`config.mk`:
```
export PLATFORM = ihp-sg13g2
export DESIGN_NAME = mem_initiator
export DESIGN_NICKNAME = d
export VERILOG_FILES = /design/src/rtl/mem_initiator.sv
export SDC_FILE = /design/constraint.sdc
export NUM_CORES = 1
export LEC_CHECK = 0
export ABC_CLOCK_PERIOD_IN_PS = 1500
export BUFFER_PORTS_ARGS = -buffer_cell sg13g2_buf_2
export CAP_MARGIN = 5
export CORE_MARGIN = 24
export CORE_UTILIZATION = 55
export DETAILED_ROUTE_END_ITERATION = 12
export PLACE_DENSITY_LB_ADDON = 0.15
export SLEW_MARGIN = 0
export SYNTH_ARGS = -nofsm -noshare
export SYNTH_HDL_FRONTEND = slang
export SYNTH_SLANG_ARGS = --single-unit
export TNS_END_PERCENT = 20
```
`constraint.sdc`:
```
create_clock -name clk -period 1.5 [get_ports clk]
set_clock_uncertainty 0.15 [all_clocks]
set_input_delay 0.3 -clock clk [delete_from_list [all_inputs] [get_ports clk]]
set_output_delay 0.3 -clock clk [all_outputs]
set_load 0.01 [all_outputs]
```
`src/rtl/mem_initiator.sv`:
```
// Byte-serial bus master: splits 1/2/4-byte loads and stores into
// little-endian byte strobes and returns one assembled response.
module mem_initiator #(
  parameter int ADDR_WIDTH   = 16,
  parameter int READ_LATENCY = 1
) (
  input  logic                  clk,
  input  logic                  reset,
  input  logic                  req_valid,
  output logic                  req_ready,
  input  logic                  req_write,
  input  logic [ADDR_WIDTH-1:0] req_addr,
  input  logic [1:0]            req_size,
  input  logic [31:0]           req_wdata,
  output logic                  rsp_valid,
  input  logic                  rsp_ready,
  output logic [31:0]           rsp_rdata,
  output logic                  rsp_err,
  output logic [ADDR_WIDTH-1:0] mem_addr,
  output logic [7:0]            mem_data,
  output logic                  mem_write_en,
  output logic                  mem_read_en,
  input  logic [7:0]            mem_data_in
);

  typedef enum logic [1:0] {
    IDLE,
    ISSUE,
    WAIT,
    RESP
  } state_t;

  localparam logic [2:0] LAT = 3'(READ_LATENCY);

  state_t                state;
  logic [ADDR_WIDTH-1:0] addr;
  logic                  write;
  logic [31:0]           wdata;
  logic [31:0]           rdata;
  logic                  err;
  logic [1:0]            idx;
  logic [1:0]            last;
  logic [2:0]            cnt;
  logic                  issue;

  always_ff @(posedge clk) begin
    if (reset) begin
      state <= IDLE;
      addr  <= '0;
      write <= 1'b0;
      wdata <= '0;
      rdata <= '0;
      err   <= 1'b0;
      idx   <= '0;
      last  <= '0;
      cnt   <= '0;
    end else begin
      unique case (state)
        IDLE: begin
          if (req_valid) begin
            addr  <= req_addr;
            write <= req_write;
            wdata <= req_wdata;
            rdata <= '0;
            idx   <= '0;
            unique case (req_size)
              2'b00:   last <= 2'd0;
              2'b01:   last <= 2'd1;
              default: last <= 2'd3;
            endcase
            if (req_size == 2'b11) begin
              err   <= 1'b1;
              state <= RESP;
            end else begin
              err   <= 1'b0;
              state <= ISSUE;
            end
          end
        end
        ISSUE: begin
          if (write) begin
            if (idx == last) begin
              state <= RESP;
            end else begin
              idx <= idx + 2'd1;
            end
          end else begin
            cnt   <= LAT;
            state <= WAIT;
          end
        end
        WAIT: begin
          // final latency cycle: read byte is on mem_data_in now
          if (cnt <= 3'd1) begin
            rdata[{idx, 3'b000} +: 8] <= mem_data_in;
            if (idx == last) begin
              state <= RESP;
            end else begin
              idx   <= idx + 2'd1;
              state <= ISSUE;
            end
          end else begin
            cnt <= cnt - 3'd1;
          end
        end
        RESP: begin
          if (rsp_ready) begin
            rdata <= '0;
            err   <= 1'b0;
            state <= IDLE;
          end
        end
      endcase
    end
  end

  assign issue = !reset && (state == ISSUE);

  assign req_ready    = !reset && (state == IDLE);
  assign rsp_valid    = !reset && (state == RESP);
  assign rsp_rdata    = reset ? 32'd0 : rdata;
  assign rsp_err      = !reset && err;
  assign mem_write_en = issue && write;
  assign mem_read_en  = issue && !write;
  assign mem_addr     = issue ? addr + ADDR_WIDTH'(idx) : '0;
  assign mem_data     = (issue && write) ? wdata[{idx, 3'b000} +: 8] : 8'd0;

endmodule

```
Word-level counts from Yosys, hierarchy flattened
Index checks and enable logic that the tools add are counted.
{ "classes": {"n_addsub": 4, "n_mul": 0, "div": 0, "n_lt_le_gt_ge": 1, "n_eq_ne": 13, "shifts": 3, "muxes": 29, "bitwise_logic": 0, "reduce_logical": 20} }
{ "ops": {"columns": ["cell", "n"], "rows": [
  ["two-way mux 32 bit", 4],
  ["case mux 32 bit (3 select lines)", 1],
  ["bitwise mux 32 bit", 1],
  ["variable shift 8 x 7 -> 32 bit, first input constant", 1],
  ["variable part select 32 x 6 -> 8 bit", 1],
  ["variable part select 8 x 7 -> 32 bit", 1],
  ["two-way mux 2 bit", 11],
  ["adder 16 x 2 -> 16 bit", 1],
  ["two-way mux 16 bit", 1],
  ["!= test 2 bit, second input constant", 6],
  ["AND reduction 4 bit", 3],
  ["two-way mux 8 bit", 1],
  ["case mux 2 bit (4 select lines)", 1],
  ["negation 5 -> 7 bit", 1],
  ["== test 2 bit, second input constant", 3],
  ["logical AND 1 bit", 6],
  ["two-way mux 3 bit", 2],
  ["case mux 2 bit (3 select lines)", 1],
  ["case mux 3 bit (2 select lines)", 1],
  ["AND reduction 3 bit", 2],
  ["nonzero test 3 bit", 2],
  ["== test 2 x 1 -> 1 bit, second input constant", 2],
  ["logical NOT 2 bit", 2],
  ["case mux 2 bit (2 select lines)", 1],
  ["10 further kinds", 14]
]} }
{ "word_totals": {"regBits": 91, "latchBits": 0, "ram_bits": 0, "romBits": 0, "out_inout_bits": 61, "memories": 0} }

Depth between registers and ports, before layout
Gate-level depths: netlist of the first run.
{ "depth": {"ltp_word": 5, "mapped_depth": 7, "ltp_nobuf": 4} }

Worst setup path after synthesis of the first run
Ideal clock, no wire load.
{ "synth_path": {"path_type": "input to output", "startpoint": "input reset", "endpoint": "output mem_data[0]", "arrival_time_ns": 0.973, "setup_slack_ns": 0.077, "path_stages": 7, "path_buffers": 3, "cell_sequence": "buf_4 > nor2b_1 > and2_1 > buf_2 > and2_1 > buf_2 > and2_1"} }
{ "synth_via": {"elab_chain_cells": 4} }
{ "synth_rtl": {"columns": ["item", "line_no", "text"], "rows": [
  ["from (decl)", "8", "input logic reset,"],
  ["logical NOT 1 bit", "117", "assign issue = !reset && (state == ISSUE);"],
  ["logical AND 1 bit", "117", null],
  ["logical AND 1 bit", null, null],
  ["named net mem_write_en", "21", "output logic mem_write_en,"],
  ["two-way mux 8 bit", "126", "assign mem_data = (issue && write) ? wdata[{idx, 3'b000} +: 8] : 8'd0;"],
  ["to (decl)", "20", "output logic [7:0] mem_data,"]
]} }
The timed path passes the listed nets, and every way through them passes these cells.

Worst setup path in the final report of the first run
{ "layout_path": {"startpoint": "register addr[4]", "endpoint": "output mem_addr[13]"} }
{ "layout_via": {"elab_chain_cells": 2} }
{ "layout_rtl": {"columns": ["item", "line_no", "text"], "rows": [
  ["from (decl)", "36", "logic [ADDR_WIDTH-1:0] addr;"],
  ["from (signal assigned)", "61", "addr <= req_addr;"],
  ["adder 16 x 2 -> 16 bit", "125", "assign mem_addr = issue ? addr + ADDR_WIDTH'(idx) : '0;"],
  ["two-way mux 16 bit", "125", null],
  ["to (decl)", "19", "output logic [ADDR_WIDTH-1:0] mem_addr,"]
]} }
Every way passes these cells.

==> out/metrics.cfg, run 1 <==
[pwr]
power.density_nw_per_um2 = 478.9
p_total_uw = 6197
vdd.ir_drop.worst_v = 0.005685
p_leak_uw = 0.2881

[floorplan]
n_tap_cell = 0
core_um2 = 15930
rows = 33
die-width_um = 175.7
die_height_um = 175.7
initial_utilization = 0.5631
ios = 124
die_area_um2 = 30870

[layout]
final_common_cell = nand2_1
layout_common_cells = nand2_1, buf_2, tiehi
drive_above_1_share = 0.2238
antenna_cells = 0
layout.cells.non_filler = 943
fill_cells = 625
nets = 1003
utilization = 0.8125
area_growth_syn_to_layout_pct = 44.28

[timing]
finalCriticalPeriod_ns = 1.808
hold_violations = 0
setup_viol = 24
fin_crit_sh = 1.205
max_slew.worst_pin.slew_ns = 0.6119
maxSlewViolCount = 0
rsz0062_at_grt = yes
setup_slack_ns = -0.3076
drv_fanout = 1
holdWs_ns = 0.01155
max_slew_margin = 0.7560
fmax_mhz = 553.2

[setup_path]
critical_path.startpoint_type = register
r2r_slack_ns = 0.05
r2r-start = state[0]
worstPathArrival_ns = 1.36
cp_max_fo = 3
crit_type = reg2out
reg2reg_depth = 6
crit_required_ns = 1.05
r2r_end = rdata[0]
crit_path_end_kind = primary output

[clocking]
clk_path_buf_depth = 2
htree_num_levels = 4
clk_root_buffer_cell = buf_4
insertion_delay_ns = 0.34
cts_buffers = 17
clkSinkCount = 91
cts_tree = done
cts.clk_slew.worst_paths_ns = 0.04

[grt]
grt_max_degree = 17
grt_pass1_vias = 5077
track_usage = 0.09429
antenna_found_initial = 0
grt_first_pass_wirelength_um = 33520
overflow = 0

[drt]
vias = 5007
routed_wirelength_um = 22120
drtIter0Drc = 238
drcViolationCount = 0
routedWlPerCell_um = 23.46
vias_per_cell = 5.310
first_pass_iters = 4
ant_nets = 0

[place]
place_hpwl_um = 16290
io_buffer_count = 123
gp_congestion = 0.5375
dp_slack_ns = -0.09255
dp.cells = 846

[yosys]
avgSynthCellArea_um2 = 15.28
synth_top_area_frac = 0.4971
synthTopCellsByArea = dfrbpq_1, nand2_1, a21oi_1
syn-cell-area_um2 = 8969
yosysSeqAreaShare = 0.4971
synth_warnings = 1
ys_ff_latch = 91
yosys.cell_types.count = 36
synth_area_leader_cell = dfrbpq_1
synthCells = 587

[run_status]
run_status = complete, but fails checks
failed_checks = fanout limit, setup timing

[hold_path]
whs_path_depth = 3
min_from = req_addr[5]
hold_end = addr[5]
hold_class = in2reg

[run]
cap_violations = 0

synthesized netlist by cell type (all sizes together):
cell type    n
tiehi        1
nand3        3
xnor2        4
nor2b        7
and2        25
or4          1
or2          4
nand2      178
inv         43
a221oi       6
and4         1
mux4         8
nor2        21
xor2         2
and3         1
a21oi       61
mux2        11
nor3        12
a22oi        3
buf         42
nor4         6
nand3b       1
a21o         1
nand4        2
nand2b       4
o21ai       44
dfrbpq      91
or3          4
stage by stage:
step	setup TNS (ns)	cell area [um2]
floorplan	0	9622
global placement	0	11110
detailed placement	-1.330	11120
CTS	-4.152	12560
global route	-6.887	12940
finish	-4.179	12940
layer usage:
layer   vias to the layer above  track usage  wire length, um
Metal5                        -            0                0
Metal4                        0     0.001022              683
Metal3                      124       0.1364             8794
Metal2                     2260       0.2534            12640
Metal1                     2623            -                -
critical path, stage by stage, from the launching register on:
cell and delay [ns]:
dfrbpq_1 0.19, and4_2 0.20, buf_2 0.09, nand2_2 0.09, nor4_2 0.16, mux2_1 0.20, buf_2 0.10
timing repair:
action	CTS	global route
hold buffers	49	6
setup buffers	6	14
resized for setup	36	28
hold endpoints to repair	49	6
endpoints found under the setup margin	38	78
pin swaps	7	14
worst max path at each step:
| stage | depth (start not counted) | to | from | slack, ns |
|---|---|---|---|---|
| global placement | 5 | rdata[12] | rsp_ready | 0.002 |
| detailed placement | 5 | rdata[8] | rsp_ready | -0.09 |
| finish | 6 | mem_addr[13] | addr[4] | -0.31 |
| floorplan | 7 | mem_data[0] | reset | 0.08 |
| global route | 8 | mem_addr[9] | addr[4] | -0.38 |
| CTS | 6 | mem_addr[12] | addr[4] | -0.30 |
where the power goes:
| group | switching (uW) | total [uW] | internal [uW] |
|---|---|---|---|
| clock | 619 | 1430 | 815 |
| sequential | 81.9 | 3630 | 3550 |
| combinational | 615 | 1130 | 515 |
cells by family (layout without fill, tap and decap cells):
logic type	after synthesis	after routing	synth area share
muxes	19	19	0.05624
buffers and inverters	85	351	0.07121
DFF	91	91	0.4971
other	1	91	0.0008092
and+or+nand+nor	270	270	0.2434
AOI/OAI and AO/OA	115	115	0.1216
xor gates and xnor gates	6	6	0.009711
layout make-up:
class / instances / area [um2] / area share
Clock buffer: 17 / 391.9 / 0.03029
Clock inverter: 5 / 27.22 / 0.002103
Timing Repair Buffer: 286 / 3155 / 0.2438
Sequential cell: 91 / 4467 / 0.3452
Multi-Input combinational cell: 410 / 4001 / 0.3092
Tie cell: 91 / 660.4 / 0.05104
Inverter: 43 / 237.7 / 0.01837
state kept, by name, summed over array words and instances (netlist names):
name / cells
wdata: 32
last: 2
addr: 16
idx: 2
cnt: 3
write: 1
err: 1
rdata: 32
state: 2
Power figures use the tool's default switching activity.
==> run 2, diff against run 1 <==
Settings changed: CELL_PAD_IN_SITES_DETAIL_PLACEMENT from default to 0, CELL_PAD_IN_SITES_GLOBAL_PLACEMENT from default to 1, CORE_UTILIZATION 55 to 30.
==> run 2 against run 1 <==
The flow still finishes with violations (fanout limit, setup timing). Register-to-register slack got worse by 0.06 ns. Wire length rose by 1.3%. Design area fell by 3.3%. Sequential share of layout area rose by 1.2 points. Die area rose by 58%. Setup slack improved by 0.052 ns. Critical endpoint is now mem_addr[12]. Largest cell class unchanged.
==> out/metrics.cfg, run 2 (synthesis results as in run 1) <==
[run_status]
run_status = complete, but fails checks  ; unchanged
failed_checks = fanout limit, setup timing  ; unchanged

[setup_path]
r2r_slack_ns = -0.01  ; was 0.05 ns
worstPathArrival_ns = 1.31  ; was 1.36 ns
crit_path_end_kind = primary output  ; unchanged
crit_type = reg2out  ; unchanged
crit_required_ns = 1.05  ; about the same
r2r_end = rdata[8]  ; was rdata[0]
r2r-start = state[0]  ; unchanged
critical_path.startpoint_type = register  ; unchanged
reg2reg_depth = 6  ; unchanged
worstSetupStartpoint = addr[4]  ; unchanged
cp_max_fo = 4  ; was 3

[place]
dp.cells = 846  ; unchanged
place_hpwl_um = 17910  ; was 16,290 um
io_buffer_count = 123  ; unchanged
dpl_cell_area_um2 = 11180  ; was 11,120 um2
gp_congestion = 0.5587  ; was 0.5375

[layout]
area_growth_syn_to_layout_pct = 39.47  ; was 44.28%
utilization = 0.4256  ; was 0.8125
layout_common_cells = nand2_1, buf_2, tiehi  ; unchanged
multiInputGateArea_um2 = 4013  ; was 4001 um2
design_area_um2 = 12510  ; was 12,940 um2
drive_above_1_share = 0.2531  ; was 0.2238
nets = 953  ; was 1,003
fill_cells = 1923  ; was 625
layout.cells.non_filler = 893  ; was 943
antenna_cells = 0  ; unchanged
final_common_cell = nand2_1  ; unchanged
seqCellArea_um2 = 4465  ; was 4467 um2
reg_top3 = rdata x32, wdata x32, addr x16  ; unchanged

[floorplan]
die_height_um = 220.9  ; was 175.7 um
initial_utilization = 0.3051  ; was 0.5631
ios = 124  ; unchanged
core_um2 = 29390  ; was 15,930 um2
die_area_um2 = 48800  ; was 30,870 um2
rows = 45  ; was 33
die-width_um = 220.9  ; was 175.7 um
n_tap_cell = 0  ; unchanged

[grt]
grt_first_pass_wirelength_um = 33360  ; was 33,520 um
grt_pass1_vias = 4907  ; was 5,077
antenna_found_initial = 0  ; unchanged
track_usage = 0.06139  ; was 0.09429
grt_max_degree = 17  ; unchanged
overflow = 0  ; unchanged

[timing]
fin_crit_sh = 1.170  ; was 1.205
drv_fanout = 1  ; unchanged
setup_slack_ns = -0.2551  ; was -0.3076 ns
finalCriticalPeriod_ns = 1.755  ; was 1.808 ns
hold_violations = 0  ; unchanged
max_slew_margin = 0.7460  ; was 0.7560
fmax_mhz = 569.8  ; was 553.2 MHz
fin_setup_tns_ns = -3.420  ; was -4.179 ns
setup_viol = 26  ; was 24
rsz0062_at_grt = yes  ; unchanged
max_slew.worst_pin.slew_ns = 0.6368  ; was 0.6119 ns
maxSlewViolCount = 0  ; unchanged

[clocking]
clk_path_buf_depth = 2  ; unchanged
cts.clk_slew.worst_paths_ns = 0.03  ; was 0.04 ns
cts_tree = done  ; unchanged
cts_buffers = 17  ; unchanged
clk_root_buffer_cell = buf_8  ; was buf_4
insertion_delay_ns = 0.30  ; was 0.34 ns
clkSinkCount = 91  ; unchanged
htree_num_levels = 4  ; unchanged

[drt]
ant_nets = 0  ; unchanged
vias = 4531  ; was 5,007
vias_per_cell = 5.074  ; was 5.310
drcViolationCount = 0  ; unchanged
routedWlPerCell_um = 25.08  ; was 23.46 um
first_pass_iters = 4  ; unchanged
routed_wirelength_um = 22400  ; was 22,120 um
drtIter0Drc = 171  ; was 238

[pwr]
p_leak_uw = 1.106  ; was 0.2881 uW
vdd.ir_drop.worst_v = 0.01749  ; was 0.005685 V
power.density_nw_per_um2 = 564.4  ; was 478.9 nW/um2

[hold_path]
min_from = req_addr[5]  ; unchanged
hold_end = addr[5]  ; unchanged
hold_class = in2reg  ; unchanged
whs_path_depth = 3  ; unchanged

[run]
cap_violations = 0  ; unchanged

[run 2: cell count changes in the layout (fill, tap and decap cells not counted), moves of 2 or more]
cell | previous run | this run
nor2_1 | 17 | 19
buf_2 | 131 | 146
dlygate4sd3_1 | 55 | 8
buf_16 | 1 | 16
buf_1 | 77 | 61
buf_8 | 32 | 18
nand2_1 | 175 | 170
nor2_2 | 4 | 2
buf_4 | 7 | 4
nand2_2 | 3 | 8
[run 2: worst max-delay path, stage by stage (launching register included)]
cell	delay, ns
dfrbpq_1	0.18
and4_2	0.20
nand4_1	0.09
buf_2	0.11
nor4_2	0.15
mux2_1	0.20
buf_2	0.09
[run 2: worst max-delay path by stage]
| stage | slack (ns) | end |
|---|---|---|
| 6_report | -0.26 | mem_addr[12] |
| 5_1_grt | -0.37 | mem_addr[12] |
| 4_1_cts | -0.29 | mem_addr[12] |
| 3_5_place_dp | -0.04 | mem_addr[13] |
| 3_3_place_gp | -0.04 | mem_addr[7] |
| 2_1_floorplan | 0.08 | mem_data[0] |
[run 2: layer usage]
| metal | track usage | up-vias | routed length, um |
|---|---|---|---|
| Metal2 | 0.1459 | 1987 | 11790 |
| Metal1 | - | 2511 | - |
| Metal3 | 0.1027 | 33 | 10320 |
| Metal4 | 0.001362 | 0 | 296 |
| Metal5 | 0 | - | 0 |
[run 2: final cells by class]
cell class,count,area share
clock inverter,5,0.002176
timing repair buffer,236,0.1884
clock buffer,17,0.05991
tie,91,0.05280
multi-input combinational,410,0.3209
sequential,91,0.3570
inverter,43,0.01886
[run 2: repair_timing]
action | CTS | global route
endpoints found under the hold margin | 8 | 1
pin swaps | 6 | 12
setup endpoints to repair | 26 | 55
resized for setup | 28 | 31
hold buffers | 7 | 1
setup buffers | 7 | 10
[run 2: stage by stage]
step                      setup WS, ns  total power (uW)  hold slack [ns]
final                          -0.2551              7060          0.02152
after global routing           -0.3651              7357        0.0006293
after CTS                      -0.2862              7112        0.0004711
after detailed placement      -0.03808              4659           0.1425
after global placement        -0.03566              4644           0.1373
after floorplan                0.07746              4297           0.1272
[run 2: power by group]
part,total [uW],internal (uW),switching [uW]
Combinational,1050,457,594
Clock,2370,1610,768
Sequential,3630,3560,77.1
==> run 3, diff against run 2 <==
Settings changed: ABC_AREA from default to 1.
==> run 3 against run 2 <==
The run still ends with fanout limit, setup timing unresolved. Synthesized area is 7.9% lower. Maximum frequency is 22% lower. Clock power hardly changed. Count of clock-buffer cells in the layout stayed put. Power is 17% higher. Non-clock buffer count is 5 higher. Core utilization is 0.87 points higher. Hold slack better by 0.029 ns. Die area is 6.2% lower. Sequential power is 13% higher. Design area is 6.6% lower. Sequential cell count stayed put. Critical path type unchanged. Largest power group unchanged.
==> out/metrics.cfg, run 3 <==
[run_status]
run_status = complete, but fails checks  ; unchanged
failed_checks = fanout limit, setup timing  ; unchanged

[setup_path]
critical_path.startpoint_type = register  ; unchanged
crit_required_ns = 1.05  ; about the same
crit_buf_inv = 1  ; was 2
crit_path_end_kind = primary output  ; unchanged
path_delay_family = simple AND/OR/NAND/NOR gates  ; unchanged
cp_max_fo = 4  ; unchanged
cpPeakStageDelay_ns = 0.19  ; was 0.20 ns
worst_path_max_delay_cell = dfrbpq_2  ; was and4_2
cp_cell_sequence = nand2_2 > o21ai_1 > nand3_1 > nor3_2 > nand3_1 > nor3_2 > nand3_1 > nor3_2 > nand2_2 > nand2_2 > nor2b_2 > buf_2  ; was and4_2 > nand4_1 > buf_2 > nor4_2 > mux2_1 > buf_2
worstPathArrival_ns = 1.79  ; was 1.31 ns
crit_type = reg2out  ; unchanged

[yosys]
synth_warnings = 1  ; unchanged
ys_ff_latch = 91  ; unchanged
yosysSeqAreaShare = 0.5397  ; was 0.4971
synth_xor_area_frac = 0.003514  ; was 0.009711
syn-cell-area_um2 = 8261  ; was 8969 um2
synthCells = 548  ; was 587
yosys_most_used_dff = dfrbpq_1  ; unchanged
synth_top_area_frac = 0.5397  ; was 0.4971
synth_most_common_cell = dfrbpq_1  ; was nand2_1
synth_area_leader_cell = dfrbpq_1  ; unchanged
synth-compound-area-share = 0.1980  ; was 0.1216
synthTopCellsByCount = dfrbpq_1, o21ai_1, inv_1, a21oi_1, nand2_1  ; was nand2_1, dfrbpq_1, a21oi_1, o21ai_1, inv_1
avgSynthCellArea_um2 = 15.07  ; was 15.28 um2
synth-simple-area-share = 0.1744  ; was 0.2434
yosys.cell_types.count = 23  ; was 36
synth_comb_area_leader = compound AO/OA/AOI/OAI gates  ; was simple AND/OR/NAND/NOR gates
synthTopCellsByArea = dfrbpq_1, o21ai_1, a21oi_1  ; was dfrbpq_1, nand2_1, a21oi_1
synthMuxAreaShare = 0  ; was 0.05624

[floorplan]
initial_utilization = 0.3069  ; was 0.3051
die_height_um = 213.9  ; was 220.9 um
rows = 43  ; was 45
n_tap_cell = 0  ; unchanged
die-width_um = 213.9  ; was 220.9 um
core_um2 = 26920  ; was 29,390 um2
die_area_um2 = 45770  ; was 48,800 um2
ios = 124  ; unchanged

[timing]
setup_viol = 26  ; unchanged
fin_crit_sh = 1.494  ; was 1.170
hold_violations = 0  ; unchanged
max_slew_margin = 0.8262  ; was 0.7460
max_slew.worst_pin.slew_ns = 0.4359  ; was 0.6368 ns
fin_setup_tns_ns = -8.618  ; was -3.420 ns
finalCriticalPeriod_ns = 2.242  ; was 1.755 ns
fmax_mhz = 446.1  ; was 569.8 MHz
setup_slack_ns = -0.7416  ; was -0.2551 ns
maxSlewViolCount = 0  ; unchanged
rsz0062_at_grt = yes  ; unchanged
drv_fanout = 1  ; unchanged
holdWs_ns = 0.05036  ; was 0.02152 ns

[layout]
layout.cells.non_filler = 866  ; was 893
design_area_um2 = 11690  ; was 12,510 um2
layout_common_cells = buf_2, tiehi, o21ai_1  ; was nand2_1, buf_2, tiehi
reg_top3 = rdata x32, wdata x32, addr x16  ; unchanged
antenna_cells = 0  ; unchanged
area_growth_syn_to_layout_pct = 41.49  ; was 39.47%
nets = 926  ; was 953
final_common_cell = buf_2  ; was nand2_1
drive_above_1_share = 0.2425  ; was 0.2531

[drt]
ant_nets = 0  ; unchanged
vias_per_cell = 5.128  ; was 5.074
drcViolationCount = 0  ; unchanged
drtIter0Drc = 155  ; was 171
vias = 4441  ; was 4,531
routed_wirelength_um = 20830  ; was 22,400 um
first_pass_iters = 4  ; unchanged
routedWlPerCell_um = 24.06  ; was 25.08 um

[clocking]
cts.clk_slew.worst_paths_ns = 0.03  ; about the same
htree_num_levels = 4  ; unchanged
insertion_delay_ns = 0.29  ; was 0.30 ns
clk_path_buf_depth = 2  ; unchanged
cts_buffers = 17  ; unchanged
clkSinkCount = 91  ; unchanged
clk_root_buffer_cell = buf_8  ; unchanged
cts_tree = done  ; unchanged

[grt]
antenna_found_initial = 0  ; unchanged
grt_first_pass_wirelength_um = 32150  ; was 33,360 um
overflow = 0  ; unchanged
grt_pass1_vias = 4803  ; was 4,907
grt_max_degree = 17  ; unchanged
track_usage = 0.06311  ; was 0.06139

[place]
place_hpwl_um = 16960  ; was 17,910 um
gp_congestion = 0.5348  ; was 0.5587
dpl_cell_area_um2 = 10720  ; was 11,180 um2
dp.cells = 836  ; was 846
io_buffer_count = 123  ; unchanged

[pwr]
vdd.ir_drop.worst_v = 0.007747  ; was 0.01749 V
power.density_nw_per_um2 = 704.2  ; was 564.4 nW/um2
p_total_uw = 8231  ; was 7060 uW
p_leak_uw = 0.9999  ; was 1.106 uW

[hold_path]
hold_class = in2reg  ; unchanged

[run]
cap_violations = 0  ; unchanged

## run 3: cell type report
| class | count | area [um2] |
|---|---|---|
| clock buffer | 17 | 749.3 |
| clock inverter | 5 | 27.22 |
| fill | 1747 | 15230 |
| inverter | 70 | 386.5 |
| multi-input combinational | 351 | 3190 |
| sequential | 91 | 4465 |
| tie | 91 | 660.4 |
| timing repair buffer | 241 | 2210 |
## run 3: where the power goes
group / internal [uW] / switching (uW)
registers: 3950 / 168
clock network: 1600 / 751
logic: 675 / 1080
## run 3: timing repair
action | in CTS | in global routing
pin swaps | 4 | 7
setup buffers | 24 | 4
cloned | 0 | 0
gates resized for setup | 19 | 14
endpoints found under the setup margin | 26 | 63
hold buffers | 0 | 0
## run 3: logic make-up after synthesis
group                     after synthesis
other                                   1
xor gates and xnor gates                2
buffers and inverters                 105
and+or+nand+nor                       174
DFF                                    91
AOI/OAI and AO/OA                     175
## run 3: metrics by stage
stage	setup slack [ns]	utilization
CTS	-0.7280	0.4370
global route	-0.9155	0.4342
global placement	-0.3323	0.3984
detailed placement	-0.4043	0.3984
finish	-0.7416	0.4342
floorplan	-0.4573	-
## run 3: worst min-delay path, cell delays in order
cell and delay [ns]:
buf_2 0.06, inv_1 0.04, a221oi_1 0.06
## run 3: worst paths after layout
| check | startpoint | depth (start not counted) | endpoint | slack, ns |
|---|---|---|---|---|
| min reg2reg | wdata[17] | 2 | wdata[17] | 0.14 |
| max | idx[0] | 12 | mem_addr[15] | -0.74 |
| max reg2reg | state[0] | 8 | rdata[15] | 0.12 |
| min | req_size[0] | 3 | last[0] | 0.05 |
## run 3: routing by layer
layer	track usage	up-vias	routed length, um
Metal1	-	2424	-
Metal2	0.1583	1984	11380
Metal3	0.09900	33	9191
Metal4	0.001755	0	257
Metal5	0	-	0
